[config.mk]
export PLATFORM = asap7
export DESIGN_NAME = vend_sequencer
export DESIGN_NICKNAME = d
export VERILOG_FILES = /design/src/rtl/vend_pkg.sv /design/src/rtl/vend_edge.sv /design/src/rtl/vend_sequencer.sv
export SDC_FILE = /design/constraint.sdc
export NUM_CORES = 1
export LEC_CHECK = 0
export ABC_AREA = 1
export ABC_CLOCK_PERIOD_IN_PS = 320
export BUFFER_PORTS_ARGS = -buffer_cell BUFx2_ASAP7_75t_R
export CAP_MARGIN = 20
export CELL_PAD_IN_SITES_DETAIL_PLACEMENT = 0
export CELL_PAD_IN_SITES_GLOBAL_PLACEMENT = 1
export CORE_MARGIN = 1.5
export CORE_UTILIZATION = 44
export CORNER = TC
export CTS_CLUSTER_DIAMETER = 50
export DETAILED_ROUTE_END_ITERATION = 16
export GPL_ROUTABILITY_DRIVEN = 0
export PLACE_DENSITY = 0.88
export SLEW_MARGIN = 20
export SYNTH_ARGS = -nofsm -noshare
export SYNTH_HDL_FRONTEND = slang
export SYNTH_SLANG_ARGS = --single-unit
[constraint.sdc]
# times in ps, capacitances in fF
create_clock -name clk -period 320 [get_ports clk]
set_clock_uncertainty 10 [all_clocks]
set_input_delay 32 -clock clk [delete_from_list [all_inputs] [get_ports clk]]
set_output_delay 32 -clock clk [all_outputs]
set_load 2 [all_outputs]
[src/rtl/vend_pkg.sv]
// Shared types and constants for the vending-machine coin sequencer.
package vend_pkg;

  typedef enum logic [1:0] {
    COLLECT,
    VEND,
    PAYOUT
  } state_t;

  localparam int unsigned COIN1 = 1;
  localparam int unsigned COIN5 = 5;

endpackage

[src/rtl/vend_edge.sv]
// One-bit rising-edge detector. The previous-sample register tracks the live level,
// including while in reset, so a level held through reset never reads as an edge.
module vend_edge (
  input  logic clk,
  input  logic rst,
  input  logic level,
  output logic rise
);

  logic prev;

  always_ff @(posedge clk) begin
    prev <= level;
  end

  assign rise = level & ~prev & ~rst;

endmodule

[src/rtl/vend_sequencer.sv]
// Coin-credit controller: owns the credit count and sequences the dispenser
// (item/item_ack) and the change hopper (change/hopper_rdy).
module vend_sequencer
  import vend_pkg::*;
#(
  parameter int unsigned PRICE    = 3,
  parameter int unsigned CREDIT_W = 4
) (
  input  logic                clk,
  input  logic                rst,
  input  logic                P1,
  input  logic                P5,
  input  logic                R,
  input  logic                item_ack,
  input  logic                hopper_rdy,
  output logic                item,
  output logic                change,
  output logic                coin_rej,
  output logic                busy,
  output logic [CREDIT_W-1:0] credit
);

  localparam logic [CREDIT_W-1:0] PRICE_C = CREDIT_W'(PRICE);
  localparam logic [CREDIT_W-1:0] VAL1    = CREDIT_W'(COIN1);
  localparam logic [CREDIT_W-1:0] VAL5    = CREDIT_W'(COIN5);
  localparam logic [CREDIT_W-1:0] ONE     = CREDIT_W'(1);

  logic ev_p1;
  logic ev_p5;
  logic ev_r;

  vend_edge u_edge_p1 (.clk(clk), .rst(rst), .level(P1), .rise(ev_p1));
  vend_edge u_edge_p5 (.clk(clk), .rst(rst), .level(P5), .rise(ev_p5));
  vend_edge u_edge_r  (.clk(clk), .rst(rst), .level(R),  .rise(ev_r));

  state_t              state;
  logic                coin_ev;
  logic                refund_go;
  logic [CREDIT_W-1:0] sum;

  // A simultaneous P1+P5 credits the 5; an R with no credit is treated as absent.
  always_comb begin
    coin_ev   = ev_p1 | ev_p5;
    refund_go = ev_r & (credit != '0);
    sum       = credit + (ev_p5 ? VAL5 : VAL1);
  end

  always_ff @(posedge clk) begin
    if (rst) begin
      state    <= COLLECT;
      credit   <= '0;
      item     <= 1'b0;
      change   <= 1'b0;
      coin_rej <= 1'b0;
      busy     <= 1'b0;
    end else begin
      change   <= 1'b0;
      coin_rej <= 1'b0;
      unique case (state)
        COLLECT: begin
          if (refund_go) begin
            state    <= PAYOUT;
            busy     <= 1'b1;
            coin_rej <= coin_ev;
          end else if (coin_ev) begin
            coin_rej <= ev_p1 & ev_p5;
            if (sum >= PRICE_C) begin
              state  <= VEND;
              credit <= sum - PRICE_C;
              item   <= 1'b1;
              busy   <= 1'b1;
            end else begin
              credit <= sum;
            end
          end
        end
        VEND: begin
          coin_rej <= coin_ev;
          if (item_ack) begin
            item <= 1'b0;
            if (credit != '0) begin
              state <= PAYOUT;
            end else begin
              state <= COLLECT;
              busy  <= 1'b0;
            end
          end
        end
        PAYOUT: begin
          coin_rej <= coin_ev;
          if (hopper_rdy && credit != '0) begin
            change <= 1'b1;
            credit <= credit - ONE;
            if (credit == ONE) begin
              state <= COLLECT;
              busy  <= 1'b0;
            end
          end
        end
        default: begin
          state <= COLLECT;
          busy  <= 1'b0;
        end
      endcase
    end
  end

endmodule

; Word-level counts from Yosys, hierarchy flattened
; Index checks and enable logic that the tools add are counted.
[classes]
n_bitwise = 14
addsub = 3
mux = 29
n_eq_ne = 12
magnitude_cmp = 1
n_reduce_logical = 11
[ops]
columns = op, count
row1 = $mux 4, 4
row2 = $mux 2, 7
row3 = $ne 2x2->1 const B, 7
row4 = $mux 1, 12
row5 = $reduce_and 5->1, 2
row6 = $and 1x1->1, 8
row7 = $pmux 4 s2, 1
row8 = $ne 3x3->1 const B, 2
row9 = $pmux 2 s3, 1
row10 = $reduce_and 6->1, 1
row11 = $not 1->1, 5
row12 = $add 4x3->4, 1
row13 = $eq 4x1->1 const B, 1
row14 = $ge 4x2->1 const B, 1
row15 = $pmux 1 s2, 2
row16 = $reduce_and 4->1, 1
row17 = $reduce_bool 2->1, 2
row18 = $reduce_bool 4->1, 1
row19 = $reduce_or 2->1, 2
row20 = $sub 4x1->4 const B, 1
row21 = $sub 4x2->4 const B, 1
row22 = $mux 3, 1
row23 = $pmux 1 s3, 1
row24 = $eq 2x1->1 const B, 1
row25 = 4 further kinds, 4
[word_totals]
out_inout_bits = 8
input_bits = 7
regBits = 13

; Logic depth before layout (Yosys ltp)
; Gate-level depths: netlist (run 1).
[logic_depth]
ltp_word = 10
depth_mapped = 10
depth_no_buf = 9

; Cells and area by module
; Synthesis (run 1) repeated with hierarchy kept, for this count alone.
[unflattened]
hier_cells = 120
area_unflattened_um2 = 14.420
[by_module_without_submodules]
columns = mod, n_inst, cells_each, seq_area_each_um2, area_per_inst_um2
row1 = vend_sequencer, 1, 111, 2.916, 12.670
row2 = vend_edge, 3, 3, 0.292, 0.583

; Least setup slack after synthesis (run 1)
; OpenSTA, ideal clock, no wires.
[synth_timing]
path_type = register -> register
start = reg credit[3]
end = reg item
t_arrival_ps = 238.0
setup_time_ps = 20.8
stages_incl_launch_ff = 9
slack_ps = 51.3
synth_period_minus_slack_ps = 268.7
cell_sequence = DFFHQNx1 > INVx2 > NOR3x2 > OAI21x1 > OAI21x1 > INVx2 > NAND2x1 > OR3x1 > AOI21x1
[synth_via]
elab_chain_len = 4
elab_cells_between_ends = 7
classes_between = add/sub (1) / order compare (1) / eq/ne (2) / bitwise (1) / reduce/logical (2)
[synth_lines]
columns = item, line_no
row1 = start: declaration, vend_sequencer.sv:20  ; output logic [CREDIT_W-1:0] credit
row2 = start signal: assignment, vend_sequencer.sv:69  ; credit <= sum - PRICE_C;
row3 = start signal: assignment, vend_sequencer.sv:73  ; credit <= sum;
row4 = start signal: assignment, vend_sequencer.sv:93  ; credit <= credit - ONE;
row5 = $add 4x3->4 or $reduce_bool 4->1 (tied branches), "vend_sequencer.sv:45, vend_sequencer.sv:44"
row6 = $ge 4x2->1 or $and 1x1->1 (tied branches), "vend_sequencer.sv:67, vend_sequencer.sv:44"
row7 = $ne 2x2->1 (no source line), -
row8 = $reduce_and 5->1 (no source line) (*), -
row9 = end signal: assignment, vend_sequencer.sv:52  ; item <= 1'b0;
row10 = end signal: assignment, vend_sequencer.sv:70  ; item <= 1'b1;
row11 = end signal: assignment, vend_sequencer.sv:80  ; item <= 1'b0;
row12 = end: declaration, vend_sequencer.sv:16  ; output logic item,
; Mark *: on every way between the ends. The rest lies on a longest branch, timed or not.
; A chain may end at the register's enable or synchronous reset.

; Worst setup path after layout (run 1)
[layout_timing]
start = reg credit[2]
end = reg state[0]
[layout_via]
elab_chain_len = 4
elab_cells_between_ends = 13
classes_between = add/sub (1) / order compare (1) / eq/ne (5) / mux (2) / bitwise (1) / reduce/logical (3)
[layout_lines]
columns = item, line_no
row1 = $add 4x3->4 or $reduce_bool 4->1 (tied branches), "vend_sequencer.sv:45, vend_sequencer.sv:44, vend_sequencer.sv:91"
row2 = $ge 4x2->1 (tied with other cells), vend_sequencer.sv:67  ; if (sum >= PRICE_C) begin
row3 = $ne 3x3->1 (no source line) (tied with other cells), -
row4 = $reduce_and 5->1 (no source line) or $pmux 2 s3 (tied branches), -
row5 = end signal: assignment, vend_sequencer.sv:50  ; state <= COLLECT;
row6 = end signal: assignment, vend_sequencer.sv:62  ; state <= PAYOUT;
row7 = end signal: assignment, vend_sequencer.sv:68  ; state <= VEND;
row8 = end: declaration, vend_sequencer.sv:36  ; state_t state;
; Several ways; a longest one is shown, not always the timed one.

==> metrics.md, run 1 <==
| Metric | Value |
|---|---|
| Routed Antenna Nets | `0` |
| Largest net degree at the start of global routing | `10` |
| Simple-gate share of the synthesized area | `32.5%` |
| Core ar. | `30.9 um2` |
| Die height | `8.76 um` |
| Worst Hold End | `u_edge_p1.prev` |
| Unrepaired setup endpoints after global routing | `false` |
| Worst Hold Depth | `3` |
| Tcrit/Tclk final | `91.2%` |
| Fraction of synthesized cell area in xor and xnor cells | `1.10%` |
| DRC | `0` |
| Starting DRT DRC Count | `43` |
| Initial Utilization | `47.2%` |
| Dpl ws | `28.4 ps` |
| PD cells | `19100 nW/um2` |
| Fin Setup TNS | `0 ps` |
| RR Endpoint | `state[0]` |
| Crit Path Class | `reg2reg` |
| Fmax | `3.43 GHz` |
| Drt total wl | `257 um` |
| Most frequent cells in the layout | `BUFx2, INVx1, NOR2x1` |
| Vias in the first global route | `1020` |
| Worst stage delay on the critical path | `89 ps` |
| Ranking of synthesized cells by area | `DFFHQNx1, AOI21x1, OAI21x1` |
| Synth top area share | `26.0%` |
| Status | `complete, no violations` |
| Setup slack, reg-to-reg | `28 ps` |
| Worst r2r src | `credit[2]` |
| Mapped Nets | `132` |
| Slew margin rel. | `71.8%` |
| Critical Path RT | `341 ps` |
| Max Cap Viol | `0` |
| M3 GRT Util | `8.50%` |
| Area Overhead vs Synth | `19.4%` |
| Maximum vdd drop | `0.00909 V` |
| Avg WL per Cell | `1.35 um` |
| DPL Wire Length | `215 um` |
| Share of cells above drive strength 1 | `32.7%` |
| Crit-path slowest cell | `DFFHQNx1` |
| Post-route minimum period | `292 ps` |
| Crit path cell chain | `INVx4, NOR3x2, OAI21x1, OAI21x1, INVx2, NAND2x1, OR3x1, AOI21x1` |
| Num CTS Buffers | `3` |
| FF+latch area | `3.79 um2` |
| Hold WC Path Type | `in2reg` |
| Post-synthesis compound-gate area fraction | `29.7%` |
| M4 usage in global routing | `1.81%` |
| Post-synthesis sequential area ratio | `26.0%` |
| Die Area | `76.7 um2` |
| Mapped cell area | `14.6 um2` |
| CP endpoint kind | `register` |
| CP Data Arrival Time | `313 ps` |
| YS warnings | `1` |
| ANT cells | `0` |
| GRT M2 Usage | `9.21%` |
| Main combinational cell family by area after synthesis | `simple AND/OR/NAND/NOR gates` |
| Hold path start | `P1` |
| Final Hold Fails | `0` |
| Nets | `158` |
| Hold Buf Count CTS | `6` |
| Vias per std cell | `5.68` |
| Finished Layout Cells | `190` |
| Overall Global Routing Usage | `4.36%` |
| Cell Rows | `20` |
| Average size of a mapped cell | `0.117 um2` |
| Vias | `1080` |
| 1st-pass router iterations | `3` |
| Startpoint Class | `register` |
| I/O pins | `15` |
| CTS Root Buffer Type | `BUFx2` |
| Synth Register Bits | `13` |
| Area leader, netlist | `DFFHQNx1` |
| Max-slew violations | `0` |
| Clk sinks | `13` |
| H-tree depth reported by CTS | `1` |
| IO buf count | `14` |
| Final worst slack | `28.1 ps` |
| Worst Reg-to-Reg Cells | `8` |
| Fillers | `172` |
| GR Overflow Total | `0` |
| Yosys cell types | `23` |
| First-pass GRT wire length | `435 um` |
| Worst-path clk slew | `26 ps` |
| Clock Path Buffers | `2` |
| Inst Count DP | `180` |
| Post-synthesis adder-cell area fraction | `0%` |
| Post-CTS Setup Bufs | `0` |
| # setup viols final | `0` |
| Post-cts sizing count | `0` |
| CP dominant cell by count | `OAI21x1` |
| Measured slew at the worst slew-check pin | `90.1 ps` |
| Leakage | `0.0143 uW` |
| Area occupied by multi-input gates | `9.23 um2` |
| CTS tree | `done` |
| Final Power | `332 uW` |
| Clk Latency, worst-skew pair | `42 ps` |
| Synth Instances | `125` |
| Global route hottest layer | `M2` |
| CP max FO | `6` |
| Commonest non-fill, non-tap cell in the layout | `BUFx2` |
| Die X-Extent | `8.76 um` |
flip-flops by register name (all words and copies together), names as in the netlist:
name	count
u_edge_p1.prev	1
coin_rej	1
credit	4
item	1
change	1
u_edge_r.prev	1
busy	1
state	2
u_edge_p5.prev	1
power by group:
part | total [uW] | internal [uW] | switching (uW)
clock | 29.3 | 12.7 | 16.5
sequential | 86.1 | 71.1 | 15.0
combinational | 217 | 81.4 | 135
total | 332 | 165 | 167
area by class of cell:
class,count,area share (%)
well taps,40,6.69
inverters,24,6.53
multi-input cells,85,53.0
repair buffers,24,10.4
clock buffers,4,1.67
flip-flops and latches,13,21.8
layer usage:
metal  routed length, um  up-vias  share of wire, %
M1                     -      449                 -
M3                   127       55                49
M6                     0        0                 0
M5                     9        0               3.5
M2                    89      565                35
M7                     0        -                 0
M4                    31       11                12
worst max path at each step:
stage                    from   endpoint  slack (ps)  depth (start not counted)
floorplan           credit[3]       item          51                          8
global placement    credit[2]  credit[0]          32                          8
detailed placement  credit[2]  credit[0]          28                          8
CTS                 credit[2]       item          30                          8
global route        credit[2]   state[0]          16                          8
finish              credit[2]   state[0]          28                          8
metrics by stage:
stage	hold slack, ps	area [um2]	util (%)
after CTS	12.9	17.4	56.4
final	13.5	17.4	56.4
after global placement	28.7	16.7	54.0
after detailed placement	29.0	16.7	54.0
after global routing	13.3	17.4	56.4
after floorplan	11.4	14.6	-
critical path, delay by kind of cell (launching register included):
family / cells / cell delay (ps)
AO/OA/AOI/OAI: 3 / 66
buffers and inverters: 2 / 38
flip-flops: 1 / 89
AND/OR/NAND/NOR: 3 / 75
synth_stat cells, drive strengths merged:
library cell  count
AND4              1
AOI211            1
NOR2             15
AND2              6
DFFHQN           13
OA21              3
OAI21            13
AOI21            13
NOR3              3
OA211             1
XOR2              1
NAND3             1
INV              24
AND3              4
BUF               3
OR3               3
AO21              8
NAND2            12
kinds of logic after synthesis:
kind of cell | count (synthesis)
AND/OR/NAND/NOR | 45
flip-flops | 13
AO/OA/AOI/OAI | 39
XOR/XNOR | 1
buffers and inverters | 27
(Power assumes the default switching activity.)
==> run 2: changes to the inputs <==
--- a/config.mk
+++ b/config.mk
@@ -5,7 +5,6 @@
 export SDC_FILE = /design/constraint.sdc
 export NUM_CORES = 1
 export LEC_CHECK = 0
-export ABC_AREA = 1
 export ABC_CLOCK_PERIOD_IN_PS = 320
 export BUFFER_PORTS_ARGS = -buffer_cell BUFx2_ASAP7_75t_R
 export CAP_MARGIN = 20
==> run 2 against run 1 <==
  * Clock-buffer cell count unchanged
  * Clock power decreased by 3%
  * First-iteration DRC count is 21% lower
  * Via count decreased by 7.0%
  * Largest power group unchanged
  * Die area shrank 7.4%
  * Sequential share of layout area grew 2.7 points
  * Global-route usage decreased by 0.067 points
  * Hold slack worse by 6.1 ps
  * Register-to-register slack gained 6 ps
  * Synthesized area down 11%
  * Fmax is 2.3% higher
  * Routed wire length down 6.6%
==> metrics.md, run 2 <==
| Metric | Value |
|---|---|
| 1st-pass router iterations | `3 (unchanged)` |
| Share of cells above drive strength 1 | `49.2% (was 32.7%)` |
| Clk sinks | `13 (unchanged)` |
| Worst-path clk slew | `25 ps (was 26 ps)` |
| Fin Setup TNS | `0 ps (unchanged)` |
| Vias in the first global route | `913 (was 1020)` |
| Commonest non-fill, non-tap cell in the layout | `BUFx2 (unchanged)` |
| Largest regs | `credit x4, state x2 (unchanged)` |
| Initial Utilization | `46.8% (was 47.2%)` |
| Post-synthesis adder-cell area fraction | `1.01% (was 0%)` |
| Die height | `8.43 um (was 8.76 um)` |
| Global route hottest layer | `M2 (unchanged)` |
| FFs w/ async S/R, synth | `0% (unchanged)` |
| DPL Wire Length | `188 um (was 215 um)` |
| FF+latch area | `3.79 um2 (unchanged)` |
| Measured slew at the worst slew-check pin | `55.5 ps (was 90.1 ps)` |
| Post-route minimum period | `285 ps (was 292 ps)` |
| I/O pins | `15 (unchanged)` |
| Avg WL per Cell | `1.43 um (was 1.35 um)` |
| Placed Area | `14.7 um2 (was 16.7 um2)` |
| Mapped cell area | `13.0 um2 (was 14.6 um2)` |
| CP max FO | `7 (was 6)` |
| Die Area | `71.1 um2 (was 76.7 um2)` |
| Fillers | `143 (was 172)` |
| Slew margin rel. | `82.7% (was 71.8%)` |
| Simple-gate share of the synthesized area | `30.3% (was 32.5%)` |
| CTS Root Buffer Type | `BUFx2 (unchanged)` |
| CTS tree | `done (unchanged)` |
| ANT cells | `0 (unchanged)` |
| Overall Global Routing Usage | `4.29% (was 4.36%)` |
| IO buf count | `14 (unchanged)` |
| Final instance area | `15.5 um2 (was 17.4 um2)` |
| Clk Latency, worst-skew pair | `42 ps (about the same)` |
| Max-slew violations | `0 (unchanged)` |
| Starting DRT DRC Count | `34 (was 43)` |
| H-tree depth reported by CTS | `1 (unchanged)` |
| Vias | `1004 (was 1080)` |
| Startpoint Class | `register (unchanged)` |
| Wl on M2 | `100 um (was 89 um)` |
| Status | `complete, no violations (unchanged)` |
| Largest reg by FF count | `credit (unchanged)` |
| Hold WC Path Type | `in2reg (unchanged)` |
| Post-CTS Setup Bufs | `0 (unchanged)` |
| Tcrit/Tclk final | `89.2% (was 91.2%)` |
| Dominant synthesized flop cell | `DFFHQNx1 (unchanged)` |
| Critical Path RT | `343 ps (was 341 ps)` |
| Core ar. | `27.7 um2 (was 30.9 um2)` |
| Post-cts sizing count | `0 (unchanged)` |
| GRT M2 Usage | `9.58% (was 9.21%)` |
| Crit path cell chain | `AND4x1, OR3x2, AO32x1, INVx1, OR4x1, AND3x2 (was INVx4, NOR3x2, OAI21x1, OAI21x1, INVx2, NAND2x1, OR3x1, AOI21x1)` |
| Routed Antenna Nets | `0 (unchanged)` |
| Final Hold Fails | `0 (unchanged)` |
| CP Data Arrival Time | `308 ps (was 313 ps)` |
| Area occupied by multi-input gates | `7.80 um2 (was 9.23 um2)` |
| Leakage | `0.0137 uW (was 0.0143 uW)` |
| Cell Rows | `19 (was 20)` |
| YS warnings | `1 (unchanged)` |
| Most frequent cells in the layout | `BUFx2, DFFHQNx1, OA21x2, INVx1, AND2x2 (was BUFx2, INVx1, NOR2x1)` |
| Crit Path Class | `reg2reg (unchanged)` |
| Main combinational cell family by area after synthesis | `simple AND/OR/NAND/NOR gates (unchanged)` |
| Post-synthesis compound-gate area fraction | `25.1% (was 29.7%)` |
| Average size of a mapped cell | `0.122 um2 (was 0.117 um2)` |
| Synth Instances | `106 (was 125)` |
| Max reg flops | `4 (unchanged)` |
| Post-synthesis sequential area ratio | `29.2% (was 26.0%)` |
| Die X-Extent | `8.43 um (was 8.76 um)` |
| Synth top cells by count | `DFFHQNx1, OA21x2, AND2x2, INVx1 (was INVx1, NOR2x1, AOI21x1, DFFHQNx1, OAI21x1)` |
| Yosys cell types | `26 (was 23)` |
| M4 usage in global routing | `1.77% (was 1.81%)` |
| Max Cap Viol | `0 (unchanged)` |
| Area leader, netlist | `DFFHQNx1 (unchanged)` |
| PD cells | `10800 nW/um2 (was 19100 nW/um2)` |
| Maximum vdd drop | `0.00399 V (was 0.00909 V)` |
| Vias per std cell | `5.98 (was 5.68)` |
| M3 WL | `110 um (was 127 um)` |
| Unrepaired setup endpoints after global routing | `false (unchanged)` |
| Hold Buf Count CTS | `7 (was 6)` |
| Mapped Nets | `113 (was 132)` |
| Top-count cell post-synth | `DFFHQNx1 (was INVx1)` |
| Area Overhead vs Synth | `19.7% (was 19.4%)` |
| Fmax | `3.50 GHz (was 3.43 GHz)` |
| Fraction of synthesized cell area in xor and xnor cells | `3.71% (was 1.10%)` |
| CP endpoint kind | `register (unchanged)` |
| Clock Path Buffers | `2 (unchanged)` |
| Drt total wl | `240 um (was 257 um)` |
| Synth top area share | `29.2% (was 26.0%)` |
| M4 Wirelength | `19 um (was 31 um)` |
| Worst stage delay on the critical path | `73 ps (was 89 ps)` |
| DRC | `0 (unchanged)` |
| # setup viols final | `0 (unchanged)` |
| GR Overflow Total | `0 (unchanged)` |
| Largest net degree at the start of global routing | `11 (was 10)` |
| Ranking of synthesized cells by area | `DFFHQNx1, OA21x2, AND2x2 (was DFFHQNx1, AOI21x1, OAI21x1)` |
| First-pass GRT wire length | `394 um (was 435 um)` |
| CP top delay family | `simple AND/OR/NAND/NOR gates (was flip-flops)` |
| Synth Register Bits | `13 (unchanged)` |
| Nets | `138 (was 158)` |
| Num CTS Buffers | `3 (unchanged)` |
| Worst Path Buf+Inv | `1 (was 2)` |
| Crit-path slowest cell | `DFFHQNx1 (unchanged)` |
| M3 GRT Util | `8.09% (was 8.50%)` |
## run 2: worst paths after layout
| check | start | to | slack, ps | depth (start not counted) |
|---|---|---|---|---|
| hold reg to reg | item | item | 57 | 2 |
| setup / recovery | credit[2] | credit[3] | 35 | 6 |
| setup reg to reg | credit[2] | credit[3] | 35 | 6 |
| hold / removal | rst | state[1] | 7 | 2 |
## run 2: worst reg2reg max path: cells and delay by family (launching register included)
| kind | cells | stage delay, ps |
|---|---|---|
| flops | 1 | 73 |
| compound gates | 1 | 51 |
| buf+inv | 1 | 23 |
| simple gates | 4 | 119 |
## run 2: stage by stage
stage	util (%)	hold WS, ps	cells	total power (uW)	setup slack [ps]
global route	56.1	7.08	168	173	28.2
global placement	53.2	28.7	157	139	39.1
floorplan	-	11.4	106	129	44.1
CTS	56.1	6.16	168	168	35.9
detailed placement	53.2	28.9	157	139	32.9
finish	56.1	7.37	168	167	34.6
## run 2: area by class of cell
type / instances / area share (%)
Inverter: 12 / 3.66
Clock buffer: 4 / 1.88
Tap cell: 38 / 7.14
Timing Repair Buffer: 26 / 12.7
Sequential cell: 13 / 24.4
Multi-Input combinational cell: 75 / 50.2
## run 2: kinds of logic (layout without fill, tap and decap cells)
logic type	count (synthesis)	count (layout)
DFF	13	13
AOI/OAI and AO/OA	29	29
xor gates and xnor gates	3	3
buffers and inverters	18	42
adders and majority gates	1	1
and+or+nand+nor	42	42
## run 2: metal layers
layer	up-vias	share of wire, %
M1	416	-
M2	530	42
M3	47	46
M4	11	7.9
M5	0	4.2
M6	0	0
M7	-	0
## run 2: report_power, final
| group | switching, uW | internal, uW | leakage, uW |
|---|---|---|---|
| sequential | 4.30 | 59.0 | 0.00292 |
| clock | 15.8 | 12.7 | 0.000273 |
| combinational | 36.9 | 38.2 | 0.0105 |
| total | 57.0 | 110 | 0.0137 |
==> run 3: changes to the inputs <==
--- a/config.mk
+++ b/config.mk
@@ -11,13 +11,15 @@
 export CELL_PAD_IN_SITES_DETAIL_PLACEMENT = 0
 export CELL_PAD_IN_SITES_GLOBAL_PLACEMENT = 1
 export CORE_MARGIN = 1.5
-export CORE_UTILIZATION = 44
+export CORE_UTILIZATION = 43
 export CORNER = TC
 export CTS_CLUSTER_DIAMETER = 50
 export DETAILED_ROUTE_END_ITERATION = 16
 export GPL_ROUTABILITY_DRIVEN = 0
-export PLACE_DENSITY = 0.88
+export PLACE_DENSITY = 0.87
 export SLEW_MARGIN = 20
 export SYNTH_ARGS = -nofsm -noshare
 export SYNTH_HDL_FRONTEND = slang
+export SYNTH_HIERARCHICAL = 1
+export SYNTH_MINIMUM_KEEP_SIZE = 0
 export SYNTH_SLANG_ARGS = --single-unit
==> run 3 against run 2 <==
  * Clock-buffer cell count is the same
  * Largest power group is now registers
  * Synthesized area is 1.2% lower
  * Sequential cell count stayed put
  * Cell count increased by 2.4%
  * Sequential power down 12%
  * Non-clock buffer count is the same
  * Register-to-register slack worse by 14 ps
  * Combinational power decreased by 35%
  * Routed wire length is 4.2% higher
  * Global-route usage rose by 0.38 points
  * Largest cell class unchanged
  * Critical path type unchanged
==> metrics.md, run 3 <==
| Metric | Value |
|---|---|
| Drt total wl | `250 um (was 240 um)` |
| Post-CTS Setup Bufs | `0 (unchanged)` |
| H-tree depth reported by CTS | `1 (unchanged)` |
| CTS tree | `done (unchanged)` |
| Unrepaired setup endpoints after global routing | `false (unchanged)` |
| 1st-pass router iterations | `4 (was 3)` |
| Critical Path RT | `351 ps (was 343 ps)` |
| Top-count cell post-synth | `INVx1 (was DFFHQNx1)` |
| Fraction of synthesized cell area in xor and xnor cells | `3.75% (was 3.71%)` |
| Global route hottest layer | `M2 (unchanged)` |
| Finished Core Util | `56.6% (was 56.1%)` |
| Num CTS Buffers | `3 (unchanged)` |
| Die X-Extent | `8.46 um (was 8.43 um)` |
| Routed Antenna Nets | `0 (unchanged)` |
| Main combinational cell family by area after synthesis | `simple AND/OR/NAND/NOR gates (unchanged)` |
| GRT M2 Usage | `9.75% (was 9.58%)` |
| Largest regs | `credit x4, state x2 (unchanged)` |
| Final hold slack | `12.1 ps (was 7.37 ps)` |
| Yosys cell types | `30 (was 26)` |
| Share of cells above drive strength 1 | `46.3% (was 49.2%)` |
| Initial Utilization | `46.3% (was 46.8%)` |
| Final Power | `144 uW (was 167 uW)` |
| Post-synthesis compound-gate area fraction | `25.4% (was 25.1%)` |
| Final Hold Fails | `0 (unchanged)` |
| M4 usage in global routing | `2.31% (was 1.77%)` |
| Post-route minimum period | `299 ps (was 285 ps)` |
| PD cells | `9200 nW/um2 (was 10800 nW/um2)` |
| ANT cells | `0 (unchanged)` |
| Post-synthesis sequential area ratio | `29.6% (was 29.2%)` |
| CTS Root Buffer Type | `BUFx2 (unchanged)` |
| Largest reg by FF count | `credit (unchanged)` |
| IO buf count | `14 (unchanged)` |
| Starting DRT DRC Count | `36 (was 34)` |
| Synth top cells by count | `INVx1, DFFHQNx1, OA21x2 (was DFFHQNx1, OA21x2, AND2x2, INVx1)` |
| Nets | `142 (was 138)` |
| # setup viols final | `0 (unchanged)` |
| Largest net degree at the start of global routing | `12 (was 11)` |
| DPL Wire Length | `198 um (was 188 um)` |
| Fin Setup TNS | `0 ps (unchanged)` |
| Clk sinks | `13 (unchanged)` |
| Overall Global Routing Usage | `4.67% (was 4.29%)` |
| Cell Rows | `19 (unchanged)` |
| I/O pins | `15 (unchanged)` |
| Mapped cell area | `12.8 um2 (was 13.0 um2)` |
| Avg WL per Cell | `1.45 um (was 1.43 um)` |
| First-pass GRT wire length | `421 um (was 394 um)` |
| Crit Path Class | `reg2reg (unchanged)` |
| Measured slew at the worst slew-check pin | `90.5 ps (was 55.5 ps)` |
| Tcrit/Tclk final | `93.4% (was 89.2%)` |
| Max reg flops | `4 (unchanged)` |
| Commonest non-fill, non-tap cell in the layout | `BUFx2 (unchanged)` |
| Synth Register Bits | `13 (unchanged)` |
| Status | `complete, no violations (unchanged)` |
| Mapped Nets | `117 (was 113)` |
| Worst-path clk slew | `27 ps (was 25 ps)` |
| Clock Path Buffers | `2 (unchanged)` |
| Hold WC Path Type | `in2reg (unchanged)` |
| CP endpoint kind | `register (unchanged)` |
| Max Cap Viol | `0 (unchanged)` |
| Area leader, netlist | `DFFHQNx1 (unchanged)` |
| CP max FO | `9 (was 7)` |
| Core ar. | `27.7 um2 (unchanged)` |
| Most frequent cells in the layout | `BUFx2, INVx1, DFFHQNx1, OA21x2, AND3x1 (was BUFx2, DFFHQNx1, OA21x2, INVx1, AND2x2)` |
| Ranking of synthesized cells by area | `DFFHQNx1, OA21x2, INVx1 (was DFFHQNx1, OA21x2, AND2x2)` |
| YS warnings | `35 (was 1)` |
| Synth top area share | `29.6% (was 29.2%)` |
| Area Overhead vs Synth | `22.4% (was 19.7%)` |
| M3 GRT Util | `9.21% (was 8.09%)` |
| GR Overflow Total | `0 (unchanged)` |
| DRC | `0 (unchanged)` |
| Fmax | `3.35 GHz (was 3.50 GHz)` |
| Synth Instances | `110 (was 106)` |
| Vias in the first global route | `984 (was 913)` |
| Dominant synthesized flop cell | `DFFHQNx1 (unchanged)` |
| CP Data Arrival Time | `330 ps (was 308 ps)` |
| FFs w/ async S/R, synth | `0% (unchanged)` |
| Average size of a mapped cell | `0.117 um2 (was 0.122 um2)` |
| Post-synthesis adder-cell area fraction | `1.02% (was 1.01%)` |
| Slew margin rel. | `71.7% (was 82.7%)` |
| Clk Latency, worst-skew pair | `43 ps (was 42 ps)` |
| Die Area | `71.6 um2 (was 71.1 um2)` |
| Vias | `1031 (was 1004)` |
| Simple-gate share of the synthesized area | `27.8% (was 30.3%)` |
| Vias per std cell | `5.99 (was 5.98)` |
| Die height | `8.46 um (was 8.43 um)` |
| Startpoint Class | `register (unchanged)` |
| Leakage | `0.0145 uW (was 0.0137 uW)` |
| Max-slew violations | `0 (unchanged)` |
| Maximum vdd drop | `0.00561 V (was 0.00399 V)` |
-- run 3: cell count changes after synthesis, moves of 3 or more --
cell     change
BUFx2        +3
NAND2x1      -4
NOR2x1       -3
AND2x2       -6
OA21x2       -3
AO21x1       +3
AO22x1       +3
AO32x1       -3
INVx1        +8
OR2x2        +3
-- run 3: layer usage --
layer  share of wire (%)  routed length (um)  vias to the layer above
M2                    37                  92                      534
M5                   3.2                   8                        0
M7                     0                   0                        -
M3                    49                 122                       58
M6                     0                   0                        0
M4                    11                  27                       12
M1                     -                   -                      427
-- run 3: cell type report --
type                       count  area [um2]
fill                         148        12.0
timing repair buffer          26        1.97
multi-input combinational     70        7.42
tap                           38        1.11
sequential                    13        3.79
clock buffer                   4       0.423
inverter                      21       0.977
-- run 3: kinds of logic (layout without fill, tap and decap cells) --
group,count (synthesis),after routing
XOR/XNOR,3,3
AND/OR/NAND/NOR,37,37
flip-flops,13,13
adder cells (fa/ha/maj),1,1
AO/OA/AOI/OAI,29,29
buffers and inverters,27,51
-- run 3: critical path: stages, from the launching register on --
cell and delay (ps):
DFFHQNx1 82, AND4x2 54, OA21x2 29, NOR2x1 15
OR3x2 43, OR3x1 29, OA211x2 35
-- run 3: timing repair --
action | CTS | global route
hold buffers | 7 | 0
resized for setup | 0 | 0
hold endpoints to repair | 4 | 0
-- run 3: report_power, final --
part	internal, uW	switching [uW]	total [uW]
sequential	52.6	3.32	55.9
clock	22.7	17.1	39.8
combinational	25.1	23.5	48.7
-- run 3: per-stage QoR --
stage	setup slack, ps	instances	instance area (um2)
after floorplan	36.5	110	12.8
after global placement	22.7	161	14.8
after detailed placement	21.2	161	14.8
after CTS	22.7	172	15.7
after global routing	15.1	172	15.7
final	21.1	172	15.7
-- run 3: final timing paths --
kind	start	to	slack (ps)	cells past startpoint
worst max-delay path	credit[2]	credit[2]	21	6
worst min-delay path	P5	u_edge_p5/prev	12	3
worst min register to register	item	item	65	2
worst max register to register	credit[2]	credit[2]	21	6
